<file path="src/rtl/four_rr_arbiter_pkg.sv">
// Shared definitions for the four-requester round-robin arbiter.
//   N_REQ          : number of requesters
//   state_t        : arbiter state encoding (IDLE / GRANT)
//   onehot_to_idx  : converts a one-hot grant vector to its index
package four_rr_arbiter_pkg;

  localparam int N_REQ = 4;

  typedef enum logic {
    ST_IDLE  = 1'b0,
    ST_GRANT = 1'b1
  } state_t;

  // Assumes oh is one-hot; an all-zero vector maps to index 0.
  function automatic logic [1:0] onehot_to_idx(input logic [N_REQ-1:0] oh);
    logic [1:0] idx;
    idx = 2'd0;
    for (int i = 0; i < N_REQ; i++) begin
      if (oh[i]) idx = 2'(i);
    end
    return idx;
  endfunction

endpackage

</file>
<file path="src/rtl/four_rr_arbiter_if.sv">
// Request/grant bundle between the requesters and the arbiter.
//   req     : request lines, bit i = requester i
//   done    : current holder releases the grant
//   gnt     : one-hot grant or all-zero (feeds the four_two encoder p,q,r,s)
//   busy    : high while any grant is active
//   timeout : one-cycle pulse on a forced release
// Modports: master = requester side, slave = arbiter side.
interface four_rr_arbiter_if;
  import four_rr_arbiter_pkg::*;

  logic [N_REQ-1:0] req;
  logic             done;
  logic [N_REQ-1:0] gnt;
  logic             busy;
  logic             timeout;

  modport master (
    output req,
    output done,
    input  gnt,
    input  busy,
    input  timeout
  );

  modport slave (
    input  req,
    input  done,
    output gnt,
    output busy,
    output timeout
  );

endinterface

</file>
<file path="src/rtl/four_rr_arbiter_rr_pick4.sv">
// Combinational round-robin pick among four requesters.
//   req    : request lines
//   ptr    : index of the highest-priority requester
//   onehot : selected requester, one-hot, or zero when no request
//   any    : at least one request present
// Rotates req so ptr lands on bit 0, takes the lowest set bit, rotates back.
module rr_pick4
  import four_rr_arbiter_pkg::*;
(
  input  logic [N_REQ-1:0] req,
  input  logic [1:0]       ptr,
  output logic [N_REQ-1:0] onehot,
  output logic             any
);

  logic [N_REQ-1:0] req_rot;
  logic [N_REQ-1:0] pick_rot;
  logic             found;
  logic [1:0]       idx;

  always_comb begin
    req_rot  = '0;
    pick_rot = '0;
    onehot   = '0;
    found    = 1'b0;
    idx      = 2'd0;

    for (int i = 0; i < N_REQ; i++) begin
      idx        = 2'(i) + ptr;
      req_rot[i] = req[idx];
    end

    for (int i = 0; i < N_REQ; i++) begin
      if (req_rot[i] && !found) begin
        pick_rot[i] = 1'b1;
        found       = 1'b1;
      end
    end

    for (int i = 0; i < N_REQ; i++) begin
      idx         = 2'(i) + ptr;
      onehot[idx] = pick_rot[i];
    end
  end

  assign any = |req;

endmodule

</file>
<file path="src/rtl/four_rr_arbiter.sv">
// Four-requester round-robin arbiter with hold timeout.
//   clk : rising-edge clock
//   rst : synchronous active-high reset
//   bus : four_rr_arbiter_if.slave (req, done in; gnt, busy, timeout out)
// Parameters:
//   MAX_HOLD : max grant length in cycles before forced release; 0 disables
//   CW       : hold-counter width, 2^CW must exceed MAX_HOLD
//
// state    | meaning
// ---------+------------------------------------------------------------
// ST_IDLE  | no grant; pick next requester from ptr, one-cycle gap
// ST_GRANT | one requester holds gnt until done, request drop or timeout
module four_rr_arbiter
  import four_rr_arbiter_pkg::*;
#(
  parameter int MAX_HOLD = 8,
  parameter int CW       = 4
) (
  input logic             clk,
  input logic             rst,
  four_rr_arbiter_if.slave bus
);

  localparam bit TIMEOUT_EN = (MAX_HOLD != 0);
  localparam logic [CW-1:0] HOLD_LIMIT = CW'(MAX_HOLD);
  localparam logic [CW-1:0] CNT_ONE    = CW'(1);

  state_t           state_q, state_d;
  logic [1:0]       ptr_q, ptr_d;
  logic [CW-1:0]    cnt_q, cnt_d;
  logic [N_REQ-1:0] gnt_q, gnt_d;
  logic             timeout_q, timeout_d;

  logic [N_REQ-1:0] pick;
  logic             any_req;
  logic [1:0]       g_idx;

  rr_pick4 u_pick (
    .req    (bus.req),
    .ptr    (ptr_q),
    .onehot (pick),
    .any    (any_req)
  );

  assign g_idx = onehot_to_idx(gnt_q);

  always_ff @(posedge clk) begin
    if (rst) begin
      state_q   <= ST_IDLE;
      ptr_q     <= 2'd0;
      cnt_q     <= '0;
      gnt_q     <= '0;
      timeout_q <= 1'b0;
    end else begin
      state_q   <= state_d;
      ptr_q     <= ptr_d;
      cnt_q     <= cnt_d;
      gnt_q     <= gnt_d;
      timeout_q <= timeout_d;
    end
  end

  always_comb begin
    state_d   = state_q;
    ptr_d     = ptr_q;
    cnt_d     = cnt_q;
    gnt_d     = gnt_q;
    timeout_d = 1'b0;

    unique case (state_q)
      ST_IDLE: begin
        gnt_d = '0;
        cnt_d = '0;
        if (any_req) begin
          gnt_d   = pick;
          state_d = ST_GRANT;
          cnt_d   = CNT_ONE;
        end
      end

      ST_GRANT: begin
        // done has priority over the timeout; only req[g] is looked at here.
        if (bus.done || !bus.req[g_idx]) begin
          gnt_d   = '0;
          state_d = ST_IDLE;
          ptr_d   = g_idx + 2'd1;
          cnt_d   = '0;
        end else if (TIMEOUT_EN && (cnt_q == HOLD_LIMIT)) begin
          gnt_d     = '0;
          state_d   = ST_IDLE;
          ptr_d     = g_idx + 2'd1;
          cnt_d     = '0;
          timeout_d = 1'b1;
        end else if (TIMEOUT_EN && (cnt_q < HOLD_LIMIT)) begin
          cnt_d = cnt_q + CNT_ONE;
        end
        // With the timeout disabled cnt simply stays at 1.
      end

      default: begin
        state_d = ST_IDLE;
        gnt_d   = '0;
        cnt_d   = '0;
      end
    endcase
  end

  assign bus.gnt     = gnt_q;
  assign bus.busy    = |gnt_q;
  assign bus.timeout = timeout_q;

endmodule

</file>
<file path="src/flat_wrapper.sv">
// flat-port wrapper written by rule: the top's interface ports become plain ports
module four_rr_arbiter_flat import four_rr_arbiter_pkg::*;
#(
  parameter int MAX_HOLD = 8,
  parameter int CW       = 4
)
  (clk, rst, bus_req, bus_done, bus_gnt, bus_busy, bus_timeout);
  four_rr_arbiter_if bus_i ();
  input logic clk;
  input logic rst;
  input wire logic [$bits(bus_i.req)-1:0] bus_req;
  input wire logic [$bits(bus_i.done)-1:0] bus_done;
  output wire logic [$bits(bus_i.gnt)-1:0] bus_gnt;
  output wire logic [$bits(bus_i.busy)-1:0] bus_busy;
  output wire logic [$bits(bus_i.timeout)-1:0] bus_timeout;
  assign bus_i.req = bus_req;
  assign bus_i.done = bus_done;
  assign bus_gnt = bus_i.gnt;
  assign bus_busy = bus_i.busy;
  assign bus_timeout = bus_i.timeout;
  four_rr_arbiter #(.MAX_HOLD(MAX_HOLD), .CW(CW)) u_core (.clk(clk), .rst(rst), .bus(bus_i));
endmodule
</file>
<file path="config.mk">
export PLATFORM = asap7
export DESIGN_NAME = four_rr_arbiter_flat
export DESIGN_NICKNAME = d
export VERILOG_FILES = /design/src/rtl/four_rr_arbiter_pkg.sv /design/src/rtl/four_rr_arbiter_if.sv /design/src/rtl/four_rr_arbiter_rr_pick4.sv /design/src/rtl/four_rr_arbiter.sv /design/src/flat_wrapper.sv
export SDC_FILE = /design/constraint.sdc
export NUM_CORES = 1
export LEC_CHECK = 0
export ABC_AREA = 1
export BUFFER_PORTS_ARGS = -buffer_cell BUFx4_ASAP7_75t_R
export CAP_MARGIN = 5
export CELL_PAD_IN_SITES_DETAIL_PLACEMENT = 0
export CELL_PAD_IN_SITES_GLOBAL_PLACEMENT = 1
export CORE_ASPECT_RATIO = 1.4
export CORE_MARGIN = 1
export CORE_UTILIZATION = 50
export CORNER = WC
export DETAILED_ROUTE_END_ITERATION = 10
export PLACE_DENSITY = 0.94
export SLEW_MARGIN = 15
export SYNTH_ARGS = -nofsm -noshare
export SYNTH_HDL_FRONTEND = slang
export SYNTH_HIERARCHICAL = 1
export SYNTH_MINIMUM_KEEP_SIZE = 0
export SYNTH_SLANG_ARGS = --single-unit
</file>
<file path="constraint.sdc">
# times in ps, capacitances in fF
create_clock -name clk -period 784 [get_ports clk]
set_input_delay 39.2 -clock clk [delete_from_list [all_inputs] [get_ports clk]]
set_output_delay 39.2 -clock clk [all_outputs]
set_load 1 [all_outputs]
</file>
<file path="asap7_excerpts/config.mk">
# Excerpt of asap7/config.mk
# The design's config.mk overrides what is set with ?=.
export DONT_USE_CELLS          = *x1p*_ASAP7* *xp*_ASAP7*
export DONT_USE_CELLS          += SDF* ICG*
export IO_PLACER_H             ?= M4
export IO_PLACER_V             ?= M5
export PLACE_DENSITY ?= 0.60
export MIN_ROUTING_LAYER       ?= M2
export MIN_CLK_ROUTING_LAYER   ?= M4
export MAX_ROUTING_LAYER       ?= M7
</file>
<file path="asap7_excerpts/tech.lef">
# Excerpt of asap7/lef/asap7_tech_1x_201209.lef
LAYER M2
  TYPE ROUTING ;
  DIRECTION HORIZONTAL ;
  WIDTH 0.018 ;
  PITCH 0.045 0.036 ;
END M2
LAYER M3
  TYPE ROUTING ;
  DIRECTION VERTICAL ;
  PITCH 0.036 ;
  WIDTH 0.018 ;
END M3
LAYER M4
  TYPE ROUTING ;
  DIRECTION HORIZONTAL ;
  PITCH 0.048 ;
  WIDTH 0.024 ;
END M4
LAYER M5
  TYPE ROUTING ;
  DIRECTION VERTICAL ;
  PITCH 0.048 ;
  WIDTH 0.024 ;
END M5
LAYER M6
  TYPE ROUTING ;
  DIRECTION HORIZONTAL ;
  PITCH 0.064 ;
  WIDTH 0.032 ;
END M6
LAYER M7
  TYPE ROUTING ;
  DIRECTION VERTICAL ;
  PITCH 0.064 ;
  WIDTH 0.032 ;
  TYPE ROUTING ;
  DIRECTION VERTICAL ;
END M7
# Excerpt of asap7/lef/asap7sc7p5t_28_R_1x_220121a.lef
SITE asap7sc7p5t
  CLASS CORE ;
  SIZE 0.054 BY 0.270 ;
END asap7sc7p5t
</file>
<file path="asap7_excerpts/setRC.tcl">
# Excerpt of asap7/setRC.tcl
# Resistance in kohm and capacitance in fF, per um of wire. Final timing uses extracted values instead.
set_layer_rc -layer M2 -resistance 4.62311E-02 -capacitance 1.84542E-01
set_layer_rc -layer M3 -resistance 3.63251E-02 -capacitance 1.53955E-01
set_layer_rc -layer M4 -resistance 2.03083E-02 -capacitance 1.89434E-01
set_layer_rc -layer M5 -resistance 1.93005E-02 -capacitance 1.71593E-01
set_layer_rc -layer M6 -resistance 1.18619E-02 -capacitance 1.76146E-01
set_layer_rc -layer M7 -resistance 1.25311E-02 -capacitance 1.47030E-01
set_wire_rc -signal -resistance 3.23151E-02 -capacitance 1.73323E-01
set_wire_rc -clock -resistance 5.13971E-02 -capacitance 1.44549E-01
</file>
<file path="asap7_excerpts/cells.lib">
/* An excerpt, not the whole library; the values are those that the flow read. Cells: for some kinds
   of gate, the type with the most total area after synthesis (run 1). Some cells of the worst setup
   path after layout (run 1) are included. Some of that path's arcs have their delay table, in full.
   All files have the units and conditions of the first. Other cells, attributes and tables are
   omitted. */
/* asap7/lib/NLDM/asap7sc7p5t_AO_RVT_SS_nldm_211120.lib.gz */
library (asap7sc7p5t_AO_RVT_SS_nldm_211120) {
  delay_model : table_lookup;
  capacitive_load_unit (1,ff);
  leakage_power_unit : "1pW";
  time_unit : "1ps";
  voltage_unit : "1V";
  input_threshold_pct_fall : 50;
  input_threshold_pct_rise : 50;
  nom_temperature : 100;
  nom_voltage : 0.63;
  output_threshold_pct_fall : 50;
  output_threshold_pct_rise : 50;
  slew_lower_threshold_pct_fall : 10;
  slew_lower_threshold_pct_rise : 10;
  slew_upper_threshold_pct_fall : 90;
  slew_upper_threshold_pct_rise : 90;
  operating_conditions (PVT_0P63V_100C) {
    process : 1;
    temperature : 100;
    voltage : 0.63;
  }
  cell (AOI21x1_ASAP7_75t_R) {
    area : 0.11664;
    leakage_power () {
      value : 1808.77;
    }
    pin (Y) {
      direction : output;
      function : "(!A1 * !B) + (!A2 * !B)";
    }
    pin (A1) {
      direction : input;
      capacitance : 1.02945;
    }
    pin (A2) {
      direction : input;
      capacitance : 0.885352;
    }
    pin (B) {
      direction : input;
      capacitance : 1.06635;
    }
  }
}
/* asap7/lib/NLDM/asap7sc7p5t_INVBUF_RVT_SS_nldm_220122.lib.gz */
library (asap7sc7p5t_INVBUF_RVT_SS_nldm_211120) {
  lu_table_template (delay_template_7x7_x1) {
    variable_1 : input_net_transition;
    variable_2 : total_output_net_capacitance;
  }
  cell (BUFx2_ASAP7_75t_R) {
    area : 0.0729;
    pin (Y) {
      direction : output;
      function : "A";
      timing () {
        related_pin : "A";
        timing_sense : positive_unate;
        timing_type : combinational;
        cell_rise (delay_template_7x7_x1) {
          index_1 ("5, 10, 20, 40, 80, 160, 320");
          index_2 ("1.44, 2.88, 5.76, 11.52, 23.04, 46.08, 92.16");
          values ( \
            "24.4071, 29.7048, 39.3654, 58.0474, 95.0163, 168.819, 316.285", \
            "26.3042, 31.6256, 41.1868, 59.9505, 96.839, 170.67, 318.201", \
            "29.897, 35.1704, 44.8399, 63.53, 100.531, 174.337, 321.807", \
            "36.702, 41.9959, 51.6744, 70.2806, 107.291, 181.112, 328.579", \
            "46.8935, 52.3365, 62.1418, 80.8792, 117.768, 191.583, 339.081", \
            "60.9308, 66.7068, 76.5867, 95.437, 132.318, 205.994, 353.48", \
            "79.8397, 86.3696, 96.8407, 115.442, 152.355, 226.391, 373.977" \
          );
        }
      }
    }
    pin (A) {
      direction : input;
      capacitance : 0.5065;
    }
  }
}
/* asap7/lib/NLDM/asap7sc7p5t_OA_RVT_SS_nldm_211120.lib.gz */
library (asap7sc7p5t_OA_RVT_SS_nldm_211120) {
  cell (OAI21x1_ASAP7_75t_R) {
    area : 0.11664;
    leakage_power () {
      value : 1909.21;
    }
    pin (Y) {
      direction : output;
      function : "(!A1 * !A2) + (!B)";
    }
    pin (A1) {
      direction : input;
      capacitance : 1.02824;
    }
    pin (A2) {
      direction : input;
      capacitance : 0.874367;
    }
    pin (B) {
      direction : input;
      capacitance : 1.16756;
    }
  }
}
/* asap7/lib/NLDM/asap7sc7p5t_SEQ_RVT_SS_nldm_220123.lib */
library (asap7sc7p5t_SEQ_RVT_SS_nldm_220123) {
  cell (DFFHQNx1_ASAP7_75t_R) {
    area : 0.2916;
    leakage_power () {
      value : 3148.24;
    }
    pin (QN) {
      direction : output;
      function : "IQN";
    }
    pin (CLK) {
      direction : input;
      capacitance : 0.446638;
    }
    pin (D) {
      direction : input;
      capacitance : 0.524726;
    }
    ff (IQN,IQNN) {
      clocked_on : "CLK";
      next_state : "!D";
    }
  }
}
/* asap7/lib/NLDM/asap7sc7p5t_SIMPLE_RVT_SS_nldm_211120.lib.gz */
library (asap7sc7p5t_SIMPLE_RVT_SS_nldm_211120) {
  lu_table_template (delay_template_7x7_x1) {
    variable_1 : input_net_transition;
    variable_2 : total_output_net_capacitance;
  }
  cell (AND3x1_ASAP7_75t_R) {
    area : 0.08748;
    pin (Y) {
      direction : output;
      function : "(A * B * C)";
      timing () {
        related_pin : "C";
        timing_sense : positive_unate;
        timing_type : combinational;
        cell_fall (delay_template_7x7_x1) {
          index_1 ("5, 10, 20, 40, 80, 160, 320");
          index_2 ("0.72, 1.44, 2.88, 5.76, 11.52, 23.04, 46.08");
          values ( \
            "22.2503, 26.3126, 33.6725, 47.818, 75.7973, 131.546, 242.895", \
            "23.9155, 27.985, 35.3525, 49.5007, 77.4837, 133.234, 244.59", \
            "27.5578, 31.6213, 39.0076, 53.1707, 81.1565, 136.908, 248.266", \
            "34.0864, 38.1808, 45.5834, 59.8117, 87.7952, 143.568, 254.912", \
            "43.0254, 47.39, 55.0023, 69.3299, 97.2715, 153.021, 264.387", \
            "54.7418, 59.4017, 67.3127, 81.7449, 109.914, 165.753, 277.107", \
            "69.2285, 74.5931, 82.9468, 97.5858, 125.737, 181.645, 293.199" \
          );
        }
      }
    }
    pin (A) {
      direction : input;
      capacitance : 0.548668;
    }
    pin (B) {
      direction : input;
      capacitance : 0.511133;
    }
    pin (C) {
      direction : input;
      capacitance : 0.510343;
    }
  }
  cell (NAND3x1_ASAP7_75t_R) {
    area : 0.16038;
    leakage_power () {
      value : 1108.92;
    }
    pin (Y) {
      direction : output;
      function : "(!A) + (!B) + (!C)";
    }
    pin (A) {
      direction : input;
      capacitance : 1.2053;
    }
    pin (B) {
      direction : input;
      capacitance : 1.17111;
    }
    pin (C) {
      direction : input;
      capacitance : 1.11928;
    }
  }
  cell (NOR2x1_ASAP7_75t_R) {
    area : 0.08748;
    leakage_power () {
      value : 1352.53;
    }
    pin (Y) {
      direction : output;
      function : "(!A * !B)";
      timing () {
        related_pin : "A";
        timing_sense : negative_unate;
        timing_type : combinational;
        cell_fall (delay_template_7x7_x1) {
          index_1 ("5, 10, 20, 40, 80, 160, 320");
          index_2 ("0.72, 1.44, 2.88, 5.76, 11.52, 23.04, 46.08");
          values ( \
            "12.0386, 15.6286, 22.8026, 36.8278, 64.767, 120.513, 231.886", \
            "13.7228, 17.4208, 24.5666, 38.6405, 66.4963, 122.243, 233.643", \
            "17.4058, 21.118, 28.2535, 42.3532, 70.3399, 125.952, 237.205", \
            "23.6587, 28.3449, 35.9602, 49.8647, 77.89, 133.478, 244.721", \
            "32.5823, 38.8807, 49.1963, 65.5221, 93.3472, 148.663, 259.699", \
            "45.3184, 54.0087, 68.5181, 90.6727, 124.382, 180.645, 290.304", \
            "63.9678, 75.7201, 95.4401, 126.185, 173.026, 242.659, 353.637" \
          );
        }
      }
    }
    pin (A) {
      direction : input;
      capacitance : 0.940205;
    }
    pin (B) {
      direction : input;
      capacitance : 0.955654;
    }
  }
}
</file>
### After elaboration in Yosys (flattened, before gate mapping)

Cells that the tools add are included.

| cells by class | value |
|---|---|
| $add $sub $neg | 5 |
| order comparisons | 10 |
| equal/unequal tests | 3 |
| mux-type cells | 46 |
| bitwise operators | 2 |
| reductions and logical operators | 17 |

Operators with widths:

| cell | count |
|---|---|
| 2-to-1 mux 4 bit | 6 |
| 2-to-1 mux 1 bit | 21 |
| case mux 4 bit (2 select lines) | 2 |
| less-than comparator 2 x 3 -> 1 bit (second input constant) | 5 |
| bitwise mux 4 bit | 3 |
| binary-select mux 1 bit (select 2 bit) | 5 |
| demux 1 bit (select 2 bit) | 4 |
| greater-or-equal comparator 2 x 1 -> 1 bit (second input constant) | 4 |
| 2-to-1 mux 2 bit | 4 |
| OR reduction 4 bit | 2 |
| logical AND 1 bit | 7 |
| adder 2 bit (first input constant) | 2 |
| adder 4 x 1 -> 4 bit (second input constant) | 1 |
| bitwise AND 4 bit | 1 |
| == test 4 bit (second input constant) | 1 |
| logical NOT 1 bit | 4 |
| less-than comparator 4 bit (second input constant) | 1 |
| != test 4 bit (second input constant) | 1 |
| != test 3 bit (second input constant) | 1 |
| OR reduction 3 bit | 1 |
| adder 1 x 2 -> 2 bit (first input constant) | 1 |
| adder 2 x 1 -> 2 bit (second input constant) | 1 |
| case mux 1 bit (2 select lines) | 1 |
| AND reduction 2 bit | 1 |
| other kinds (3) | 3 |

| word-level totals | value |
|---|---|
| bits in registers | 12 |
| input bits | 7 |

### Depth between registers and ports, before layout

Gate-level depths: netlist (run 1).

| depth | value |
|---|---|
| word-level depth | 15 |
| depth in mapped cells | 11 |
| mapped depth without buffers | 10 |

### Modules after synthesis

Netlist (run 1), hierarchy kept.

Modules (own cells, without submodules):

| module | times used | cells an instance | area an instance (sq um) |
|---|---|---|---|
| four_rr_arbiter | 1 | 94 | 11.285 |
| rr_pick4 | 1 | 63 | 7.188 |

### Least setup slack after synthesis (run 1)

Ideal clock, no wire load.

| timing | value |
|---|---|
| kind | register -> register |
| start | reg u_core.ptr_q[0] |
| end | reg u_core.gnt_q[3] (netlist: u_core/bus.gnt[3]) |
| library setup time | 28.9 ps |
| arrival time | 388.4 ps |
| data required time | 755.1 ps |
| setup slack | 366.7 ps |
| stages on the path, launching flop included | 12 |
| buffers on the path | 1 |
| clock period less this slack | 417.3 ps |
| cells stage by stage | DFFHQNx1 > INVx1 > BUFx12f > INVx8 > AND2x2 > OAI21x1 > NAND2x1 > NOR2x2 > NAND3x1 > NAND3x1 > AND3x1 > AO21x1 |

| between the ends | value |
|---|---|
| longest elaborated chain between the ends | 15 |
| elaborated cells on any way between the ends | 49 |

Ends and longest elaborated chain:

| item | RTL line | RTL |
|---|---|---|
| from (decl) | four_rr_arbiter.sv:29 | `logic [1:0] ptr_q, ptr_d;` |
| from (signal assigned) | four_rr_arbiter.sv:56 | `ptr_q <= ptr_d;` |
| branches (longest 12 deep; another with adder 1 x 2 -> 2 bit) | -- |  |
| bitwise mux 4 bit (*) | four_rr_arbiter_rr_pick4.sv:42 | `onehot[idx] = pick_rot[i];` |
| via u_core.pick[3] | four_rr_arbiter.sv:34 | `logic [N_REQ-1:0] pick;` |
| 2-to-1 mux 4 bit (*) | four_rr_arbiter.sv:74 | `if (any_req) begin` |
| case mux 4 bit (2 select lines) (*) | four_rr_arbiter.sv:70 | `unique case (state_q)` |
| to (signal assigned) | four_rr_arbiter.sv:58 | `gnt_q <= gnt_d;` |
| to (decl) | four_rr_arbiter.sv:31 | `logic [N_REQ-1:0] gnt_q, gnt_d;` |

Mark *: on every way through the listed nets, which the timed path passes. The select of a mux whose other input is x is not followed.
A chain may end at the register's enable or synchronous reset.

### Worst setup path after layout (run 1)

Same ends and word-level chain as after synthesis.

### The excerpt's cells in the synthesized netlist (run 1)

Instances and area:

| library cell | count | total area (sq um) |
|---|---|---|
| DFFHQNx1 | 12 | 3.499 |
| OAI21x1 | 19 | 2.216 |
| AOI21x1 | 17 | 1.983 |
| NOR2x1 | 19 | 1.662 |
| NAND3x1 | 9 | 1.443 |
| AND3x1 | 5 | 0.437 |
| BUFx2 | 1 | 0.073 |
| other types (23) | 75 | 7.159 |
| all cells | 157 | 18.473 |

### Slew, load and delay along the final worst setup path (run 1)

With extracted wires. A load is pins plus wire; the timer also models wire resistance, so a delay can differ from the table's value at that load.

| launch | value |
|---|---|
| kind | register -> register |
| clock arrival at the launching flip-flop | 60.2 ps |

Arc by arc:

| library cell | timing arc | edges | input wire delay (ps) | input slew (ps) | fanout | load capacitance (fF) | cell delay (ps) |
|---|---|---|---|---|---|---|---|
| DFFHQNx1 | CLK->QN | rise->fall | 0.0 | 36.0 | 1 | 0.62 | 78.7 |
| INVx1 | A->Y | fall->rise | 0.0 | 28.6 | 9 | 12.42 | 92.5 |
| BUFx2 | A->Y | rise->rise | 1.7 | 189.5 | 12 | 10.14 | 94.2 |
| NOR2x1 | A->Y | rise->fall | 0.9 | 83.4 | 2 | 2.05 | 43.9 |
| OAI21x1 | A2->Y | fall->rise | 0.1 | 44.0 | 5 | 6.98 | 64.7 |
| NOR2x2 | B->Y | rise->fall | 0.5 | 113.4 | 4 | 4.58 | 48.5 |
| NAND3x1 | B->Y | fall->rise | 0.3 | 52.0 | 1 | 1.25 | 37.2 |
| NAND3x1 | B->Y | rise->fall | 0.1 | 50.2 | 1 | 0.60 | 20.0 |
| AND3x1 | C->Y | fall->fall | 0.0 | 21.4 | 1 | 0.58 | 27.2 |
| AO21x1 | B->Y | fall->fall | 0.0 | 14.0 | 1 | 0.61 | 32.8 |

| end of the path | value |
|---|---|
| arrival time | 603.8 ps |
| data required time | 843.9 ps |
| setup slack | 240.1 ps |

==> results of run 1 <==
[synthesized netlist by cell type (all sizes together)]
master  count  area (um^2)
AND2       10       0.9331
AND3        5       0.4374
AO21        3       0.2624
AOI21      17        1.983
AOI22       1       0.1458
BUF         6       0.8311
DFFHQN     12        3.499
INV        26        1.356
NAND2      12        1.108
NAND3       9        1.443
NOR2       28        2.974
NOR3        1       0.2916
OA21        2       0.2041
OAI21      19        2.216
OR3         2       0.1750
OR4         1       0.1021
XNOR2       1       0.1750
XOR2        2       0.3353
[worst max-delay path by stage]
stage,from,endpoint,cells past startpoint
after detailed placement,u_core/ptr_q[0],u_core/bus.gnt[3],9
after global routing,u_core/ptr_q[0],u_core/bus.gnt[3],9
after floorplan,u_core/ptr_q[0],u_core/bus.gnt[3],11
after global placement,u_core/ptr_q[0],u_core/bus.gnt[3],9
after CTS,u_core/ptr_q[0],u_core/bus.gnt[3],9
final,u_core/ptr_q[0],u_core/bus.gnt[3],9
[final cells by class]
| cell class | count | area [um^2] |
|---|---|---|
| clock buffers | 4 | 0.3353 |
| fillers | 209 | 14.77 |
| inverters | 26 | 1.356 |
| multi-input cells | 113 | 12.79 |
| flip-flops and latches | 12 | 3.499 |
| well taps | 52 | 1.516 |
| repair buffers | 14 | 1.371 |
[per-stage QoR]
step	cell area (um^2)	cells
after floorplan	18.47	157
after global placement	20.46	216
after detailed placement	20.46	216
after CTS	20.86	221
after global routing	20.86	221
final	20.86	221
[worst max-delay path, stage by stage (launching register included)]
cell and delay [ps]:
DFFHQNx1 79, INVx1 93, BUFx2 94, NOR2x1 44
OAI21x1 65, NOR2x2 49, NAND3x1 37, NAND3x1 20
AND3x1 27, AO21x1 33
[kinds of logic (layout without fill, tap and decap cells)]
group | Yosys count | after routing | share of synthesized area, %
compound gates | 42 | 42 | 26.05
xor+xnor | 3 | 3 | 2.762
buf+inv | 32 | 44 | 11.84
flops | 12 | 12 | 18.94
simple gates | 68 | 68 | 40.41
[routing by layer]
layer	vias to the layer above	track usage, %	wire length [um]
M2	685	11.99	100
M3	37	14.87	185
M7	-	0	0
M6	0	0	0
M5	0	2.731	12
M4	9	0.9634	11
M1	519	-	-
[flip-flops by register name, indices dropped and copies added, names as in the netlist]
signal              flops
u_core/cnt_q            4
u_core/ptr_q            2
u_core/bus.timeout      1
u_core/bus.gnt          4
u_core/state_q          1
[cell usage in the layout, fill, tap and decap left out, types with 2 or more instances in the layout]
cell and instances:
OR3x1 2, NAND2x1 11, AND2x2 9, DFFHQNx1 12, AND3x1 5, NOR2x1 19
AOI21x1 17, AO21x1 3, BUFx2 5, NOR2x2 9, OAI21x1 19, OA21x2 2
INVx3 2, INVx1 21, BUFx4 12, NAND3x1 9
[power by group through the flow]
stage,logic (uW),clock network [uW],registers [uW]
finish,29.5,9.82,17.4
global route,30.9,10.4,17.4
CTS,29.5,9.95,17.4
detailed placement,29.4,0,17.9
global placement,28.9,0,17.9
floorplan,26.4,0,17.4
[what timing repair did]
action,4_1_cts,5_1_grt
hold buffers,1,0
gates resized for setup,0,0
endpoints found under the hold margin,2,0
==> impl_metrics.tcl, run 1 <==
set metrics [dict create \
    cts_sinks 12 \
    diodes 0 \
    path_class "flop to flop" \
    slew_violations 0 \
    holdWs_ps 22.71 \
    whs_path_depth 3 \
    die_h_um 9.192 \
    clock_path_buffers 2 \
    drive_gt1_share_pct 27.81 \
    r2r_end "u_core/bus.gnt[3]" \
    required_ps 844 \
    synth_nets 164 \
    r2r_cells 9 \
    h-tree-depth 1 \
    final_util_pct 58.55 \
    grt_pass1_wl_um 543 \
    hp-class "input port to flop" \
    syn_avg_cell_area_um2 0.1177 \
    fmax_mhz 1838 \
    seq_area_frac_synth_pct 18.94 \
    clk_pin_slew_ps 38 \
    drt-total-wl_um 309 \
    yosysWarnings 34 \
    power_uw 56.66 \
    reg2reg_slack_ps 240 \
    min_period_ps 543.9 \
    rows 26 \
    fin_crit_sh_pct 69.38 \
    status "completed" \
    overflow 0 \
    seq_power_share_pct 30.6 \
    dieArea_um2 65.60 \
    fin_skew_ps 4.745 \
    p_leak_uw 0.2407 \
    finalSetupViolCount 0 \
    drtAntennaViolNets 0 \
    worst_pin_slew_ps 189.5 \
    drtIter0Drc 13 \
    sw_frac_of_total_pct 43.37 \
    start_util_pct 51.84 \
    power_density_mw_per_mm2 2716 \
    timing.slew.headroom_pct 40.78 \
    maxCapViolCount 0 \
    gp_congestion 0.4887 \
    place_ws_ps 243.6 \
    grt_pass1_vias 1209 \
    hold_viol 0 \
    core_um2 35.63 \
    nets 177 \
    start_kind "flop" \
    grt_max_degree 13 \
    crit_fanout 12 \
    drcViolationCount 0 \
    crit_path_end_kind "flop" \
    die_w_um 7.137 \
    grtUsageTotal_pct 6.419 \
    clk_latency_ps 61 \
    worstHoldStart "rst" \
    cts_setup_buffers 0 \
    rsz0062_at_grt "no" \
    via_per_inst 5.656 \
    syn_area_um2 18.47 \
    syn_to_final_growth_pct 12.94 \
    clockRootBuffer "BUFx2" \
    setup_slack_ps 240.1 \
    vias 1250 \
    port_buffers 12 \
    tns_ps 0 \
    first_pass_iters 2 \
    intPower_uw 31.85 \
    post_drt_wl_per_cell_um 1.398 \
    p_switching_uw 24.58 \
    cts_tree "built" \
    holdPathEnd "u_core/bus.gnt[1]" \
    cts_buffers 3 \
    r2r_start "u_core/ptr_q[0]" \
    place_hpwl_um 268.7 \
    worst_ep_arrival_time_ps 604 \
    synth_cell_type_count 30 \
    comb_power_share_pct 52.0 \
    peakVddDrop_mv 0.9808 \
    io_pins 13 \
    syn_inst 157 \
    power_frac_clock_pct 17.3 \
    ys_ff_latch 12 \
]
Note: power is estimated with default switching activity, not from simulation.
==> run 2, diff against run 1 <==
Settings changed: ABC_AREA 1 to 0, CORE_UTILIZATION 50 to 39, PLACE_DENSITY 0.94 to 0.83.
Clock period 784 ps to 492 ps, I/O delays scaled along.
==> impl_metrics.tcl, run 2 <==
set metrics [dict create \
    status "completed" \
    maxCapViolCount 0 \
    r2r_start "u_core/cnt_q[0]" \
    dieArea_um2 56.95 \
    drtAntennaViolNets 0 \
    start_util_pct 41.31 \
    vias 840 \
    grt_pass1_wl_um 348 \
    die_h_um 8.538 \
    post_drt_wl_per_cell_um 1.320 \
    start_kind "flop" \
    power_uw 55.47 \
    nets 115 \
    syn_inst 101 \
    io_pins 13 \
    min_period_ps 377.9 \
    worst_ep_arrival_time_ps 439 \
    rsz0062_at_grt "no" \
    grtUsageTotal_pct 4.866 \
    grt_util_m4_pct 1.900 \
    reg2reg_slack_ps 114 \
    slew_violations 0 \
    timing.slew.headroom_pct 64.19 \
    yosys.area.top_type "DFFHQNx1" \
    port_buffers 12 \
    worstHoldStart "rst" \
    cts_sinks 12 \
    worst_pin_slew_ps 114.6 \
    required_ps 553 \
    place_hpwl_um 173.3 \
    core_um2 28.84 \
    cts_tree "built" \
    top_usage_layer "M3" \
    synth_top_cell_area_share_pct 29.38 \
    syn_avg_cell_area_um2 0.1179 \
    fin_skew_ps 4.866 \
    clock_path_buffers 2 \
    power_density_mw_per_mm2 4043 \
    yosysMostFrequentCell "INVx1" \
    grt_util_m2_pct 8.675 \
    p_leak_uw 0.1661 \
    clockRootBuffer "BUFx2" \
    ys_top_cells_by_count "14 x INVx1, 12 x DFFHQNx1, 9 x AND2x2" \
    finalSetupViolCount 0 \
    final_util_pct 47.57 \
    crit_path_end_kind "flop" \
    drtIter0Drc 7 \
    first_pass_iters 3 \
    r2r_end "u_core/cnt_q[0]" \
    crit_fanout 7 \
    drcViolationCount 0 \
    clk_latency_ps 60 \
    synth_nets 108 \
    whs_path_depth 3 \
    hold_viol 0 \
    syn_area_um2 11.91 \
    m3_usage_pct 11.33 \
    grt_pass1_vias 852 \
    layout_commonest_cell "INVx1" \
    layout_common_cells "14 x INVx1, 12 x BUFx4, 12 x DFFHQNx1" \
    h-tree-depth 1 \
    overflow 0 \
    r2r_cells 5 \
    diodes 0 \
    via_per_inst 5.490 \
    synthArstFlopShare_pct 0 \
    holdPathEnd "u_core/ptr_q[1]" \
    tns_ps 0 \
    ys_top_cells_by_area "DFFHQNx1 29%, AND2x2 6.6%, AO32x1 5.9%" \
    yosysWarnings 34 \
    grt_max_degree 10 \
    drt-total-wl_um 202 \
    cts_buffers 3 \
    seq_area_frac_synth_pct 29.38 \
    ys_ff_latch 12 \
    ys.flop_type "DFFHQNx1" \
    path_class "flop to flop" \
    fmax_mhz 2646 \
    gp_congestion 0.4960 \
    peakVddDrop_mv 1.910 \
    drive_gt1_share_pct 42.99 \
    syn_to_final_growth_pct 15.18 \
    rows 23 \
    synth_cell_type_count 25 \
    fin_crit_sh_pct 76.81 \
    clk_pin_slew_ps 36 \
    die_w_um 6.670 \
    hp-class "input port to flop" \
]
[run 2: changes by cell type after synthesis, moves of 7 or more]
cell     before  now
NOR2x1       19    1
NAND3x1       9    0
OAI21x1      19    6
AOI21x1      17    3
NAND2x1      11    2
INVx1        21   14
NOR2x2        9    1
[run 2: metrics by stage]
| step | std cells | setup WS (ps) | cell area, um^2 | hold WS (ps) |
|---|---|---|---|---|
| finish | 153 | 114.1 | 13.72 | 5.597 |
| global route | 153 | 106.0 | 13.72 | 3.403 |
| CTS | 153 | 115.1 | 13.72 | 5.137 |
| detailed placement | 148 | 117.9 | 13.31 | 54.35 |
| global placement | 148 | 121.9 | 13.31 | 54.26 |
| floorplan | 101 | 131.0 | 11.91 | 15.92 |
[run 2: cells by family (layout without fill, tap and decap cells)]
group	count (synthesis)	count (layout)	synth area share, %
AOI/OAI and AO/OA	33	33	32.07
and+or+nand+nor	25	25	19.83
DFF	12	12	29.38
xor gates and xnor gates	1	1	1.346
buffers and inverters	30	36	17.38
[run 2: area by class of cell]
| cell class | count | area, um^2 |
|---|---|---|
| well taps | 46 | 1.341 |
| flip-flops and latches | 12 | 3.499 |
| inverters | 19 | 0.9040 |
| fillers | 172 | 15.12 |
| clock buffers | 4 | 0.3353 |
| repair buffers | 13 | 1.298 |
| multi-input cells | 59 | 6.342 |
[run 2: worst max path at each step]
stage                                  from                 to  slack [ps]  depth (start not counted)
after floorplan           u_core/bus.gnt[1]  u_core/bus.gnt[0]         131                          7
after global placement      u_core/cnt_q[0]    u_core/cnt_q[0]         122                          5
after detailed placement    u_core/cnt_q[0]    u_core/cnt_q[0]         118                          5
after CTS                   u_core/cnt_q[0]    u_core/cnt_q[0]         115                          5
after global routing        u_core/cnt_q[0]    u_core/cnt_q[0]         106                          5
final                       u_core/cnt_q[0]    u_core/cnt_q[0]         114                          5
[run 2: layer usage]
| metal | part of all wire [%] | up-vias | wire [um] |
|---|---|---|---|
| M7 | 0 | - | 0 |
| M6 | 0 | 0 | 0 |
| M5 | 3.5 | 0 | 7 |
| M4 | 6.9 | 11 | 14 |
| M3 | 56 | 37 | 113 |
| M2 | 33 | 437 | 67 |
| M1 | - | 355 | - |
[run 2: repair_timing]
item / in CTS / in global routing
setup buffers: 0 / 0
resized for setup: 0 / 0
hold endpoints to repair: 1 / 0
endpoints found under the setup margin: 0 / 0
hold buffers: 1 / 0
[run 2: power by group]
part | total, uW | leakage, uW | switching [uW] | internal (uW)
clock network | 15.2 | 0.00471 | 7.49 | 7.74
registers | 25.7 | 0.0319 | 1.18 | 24.5
logic | 14.5 | 0.130 | 6.88 | 7.49
total | 55.5 | 0.166 | 15.5 | 39.8
[run 2: worst max-delay path, cell delays in order (launching register included)]
cell and delay [ps]:
DFFHQNx1 106, INVx2 24, OR4x1 79, OA211x2 66
OA211x2 55, OA221x2 49
==> run 3, diff against run 2 <==
Settings changed: CORE_UTILIZATION 39 to 43, PLACE_DENSITY 0.83 to 0.87.
Clock period 492 ps to 394 ps, I/O delays scaled along.
==> impl_metrics.tcl, run 3 (synthesized netlist as in run 2, its figures left out) <==
set metrics [dict create \
    core_um2 25.98 \
    tns_ps 0 \
    fin_cells 151 \
    rsz0062_at_grt "no" \
    die_h_um 8.227 \
    grtUsageTotal_pct 4.965 \
    dr_wl_m3_um 103 \
    post_drt_wl_per_cell_um 1.285 \
    slew_violations 0 \
    fmax_mhz 2877 \
    min_period_ps 347.6 \
    start_kind "flop" \
    place_hpwl_um 159.6 \
    die_w_um 6.448 \
    layout_commonest_cell "INVx1" \
    hp-class "input port to flop" \
    path_class "flop to flop" \
    crit_fanout 5 \
    vias 879 \
    rows 22 \
    cts_setup_buffers 0 \
    port_buffers 12 \
    cts_tree "built" \
    cts_buffers 3 \
    reg2reg_slack_ps 46 \
    grt_max_degree 10 \
    p_leak_uw 0.1658 \
    overflow 0 \
    seq_power_share_pct 49.7 \
    peakVddDrop_mv 1.729 \
    h-tree-depth 1 \
    drtAntennaViolNets 0 \
    cts_hold_buffers 1 \
    clock_path_buffers 2 \
    maxCapViolCount 0 \
    timing.slew.headroom_pct 64.32 \
    clk_latency_ps 60 \
    fin_crit_sh_pct 88.23 \
    cts_sinks 12 \
    fin_skew_ps 5.853 \
    grt_pass1_vias 836 \
    power_density_mw_per_mm2 4759 \
    cts_resized 0 \
    worst_ep_arrival_time_ps 408 \
    critPathTopFamily "compound AO/OA/AOI/OAI gates" \
    crit_path_end_kind "flop" \
    required_ps 455 \
    power_frac_clock_pct 22.5 \
    drtIter0Drc 27 \
    clockRootBuffer "BUFx2" \
    worst-path-buf-inv 1 \
    grt_pass1_wl_um 343 \
    wl_m4_um 11 \
    intPower_uw 46.14 \
    place_area_um2 13.33 \
    p_switching_uw 18.51 \
    final_util_pct 52.41 \
    power_uw 64.81 \
    first_pass_iters 2 \
    cp_slowest_cell "DFFHQNx1" \
    nets 116 \
    dp.cells 147 \
    via_per_inst 5.821 \
    dieArea_um2 53.05 \
    syn_to_final_growth_pct 14.32 \
    diodes 0 \
    finalSetupViolCount 0 \
    gp_congestion 0.4830 \
    clk_pin_slew_ps 34 \
    comb_power_share_pct 27.9 \
    status "completed" \
    layout_common_cells "14 x INVx1, 12 x BUFx4, 12 x DFFHQNx1" \
    hold_viol 0 \
    io_pins 13 \
    sw_frac_of_total_pct 28.55 \
    worst_pin_slew_ps 114.2 \
    start_util_pct 45.85 \
    final_area_um2 13.62 \
    worstPathCellList "INVx2 > OR4x1 > OA211x2 > OA211x2 > OA221x2" \
    timing.critical_path.mode_cell "OA211x2" \
    critPathMaxStageDelay_ps 105 \
    wl_m2_um 69 \
    drive_gt1_share_pct 42.99 \
    drt-total-wl_um 194 \
    drcViolationCount 0 \
]
run 3: per-layer routing:
metal	share of wire (%)	vias to the layer above	global-route usage, %
M1	-	356	-
M2	36	480	9.571
M3	53	31	10.44
M4	5.7	12	1.738
M5	4.6	0	2.392
M6	0	0	0
M7	0	-	0
run 3: worst min-delay path, delay by kind of cell:
kind,cells,cell delay [ps]
AOI/OAI and AO/OA,1,13
buffers and inverters,2,53
run 3: worst paths after layout:
path | start | to | cells after the start
worst max-delay path | u_core/cnt_q[0] | u_core/cnt_q[0] | 5
worst min-delay path | rst | u_core/ptr_q[1] | 3
worst max register to register | u_core/cnt_q[0] | u_core/cnt_q[0] | 5
worst min register to register | u_core/ptr_q[0] | u_core/ptr_q[0] | 2
run 3: area by class of cell:
cell class / instances / area (um^2)
timing repair buffer: 14 / 1.371
multi-input combinational: 59 / 6.342
sequential: 12 / 3.499
inverter: 19 / 0.9040
tap: 44 / 1.283
clock buffer: 3 / 0.2187
fill: 150 / 12.36
run 3: power groups by stage:
stage          sequential, uW  clock, uW  combinational [uW]
6_report                 32.2       14.6                18.1
5_1_grt                  32.3       15.4                19.0
4_1_cts                  32.2       14.8                18.1
3_5_place_dp             33.2          0                18.0
3_3_place_gp             33.2          0                17.8
2_1_floorplan            33.0          0                15.8
run 3: through the flow:
step	worst slack (ps)	hold slack, ps
global placement	53.61	49.02
detailed placement	49.67	49.87
floorplan	32.96	11.02
finish	46.38	2.202
CTS	48.36	1.844
global route	40.07	1.880
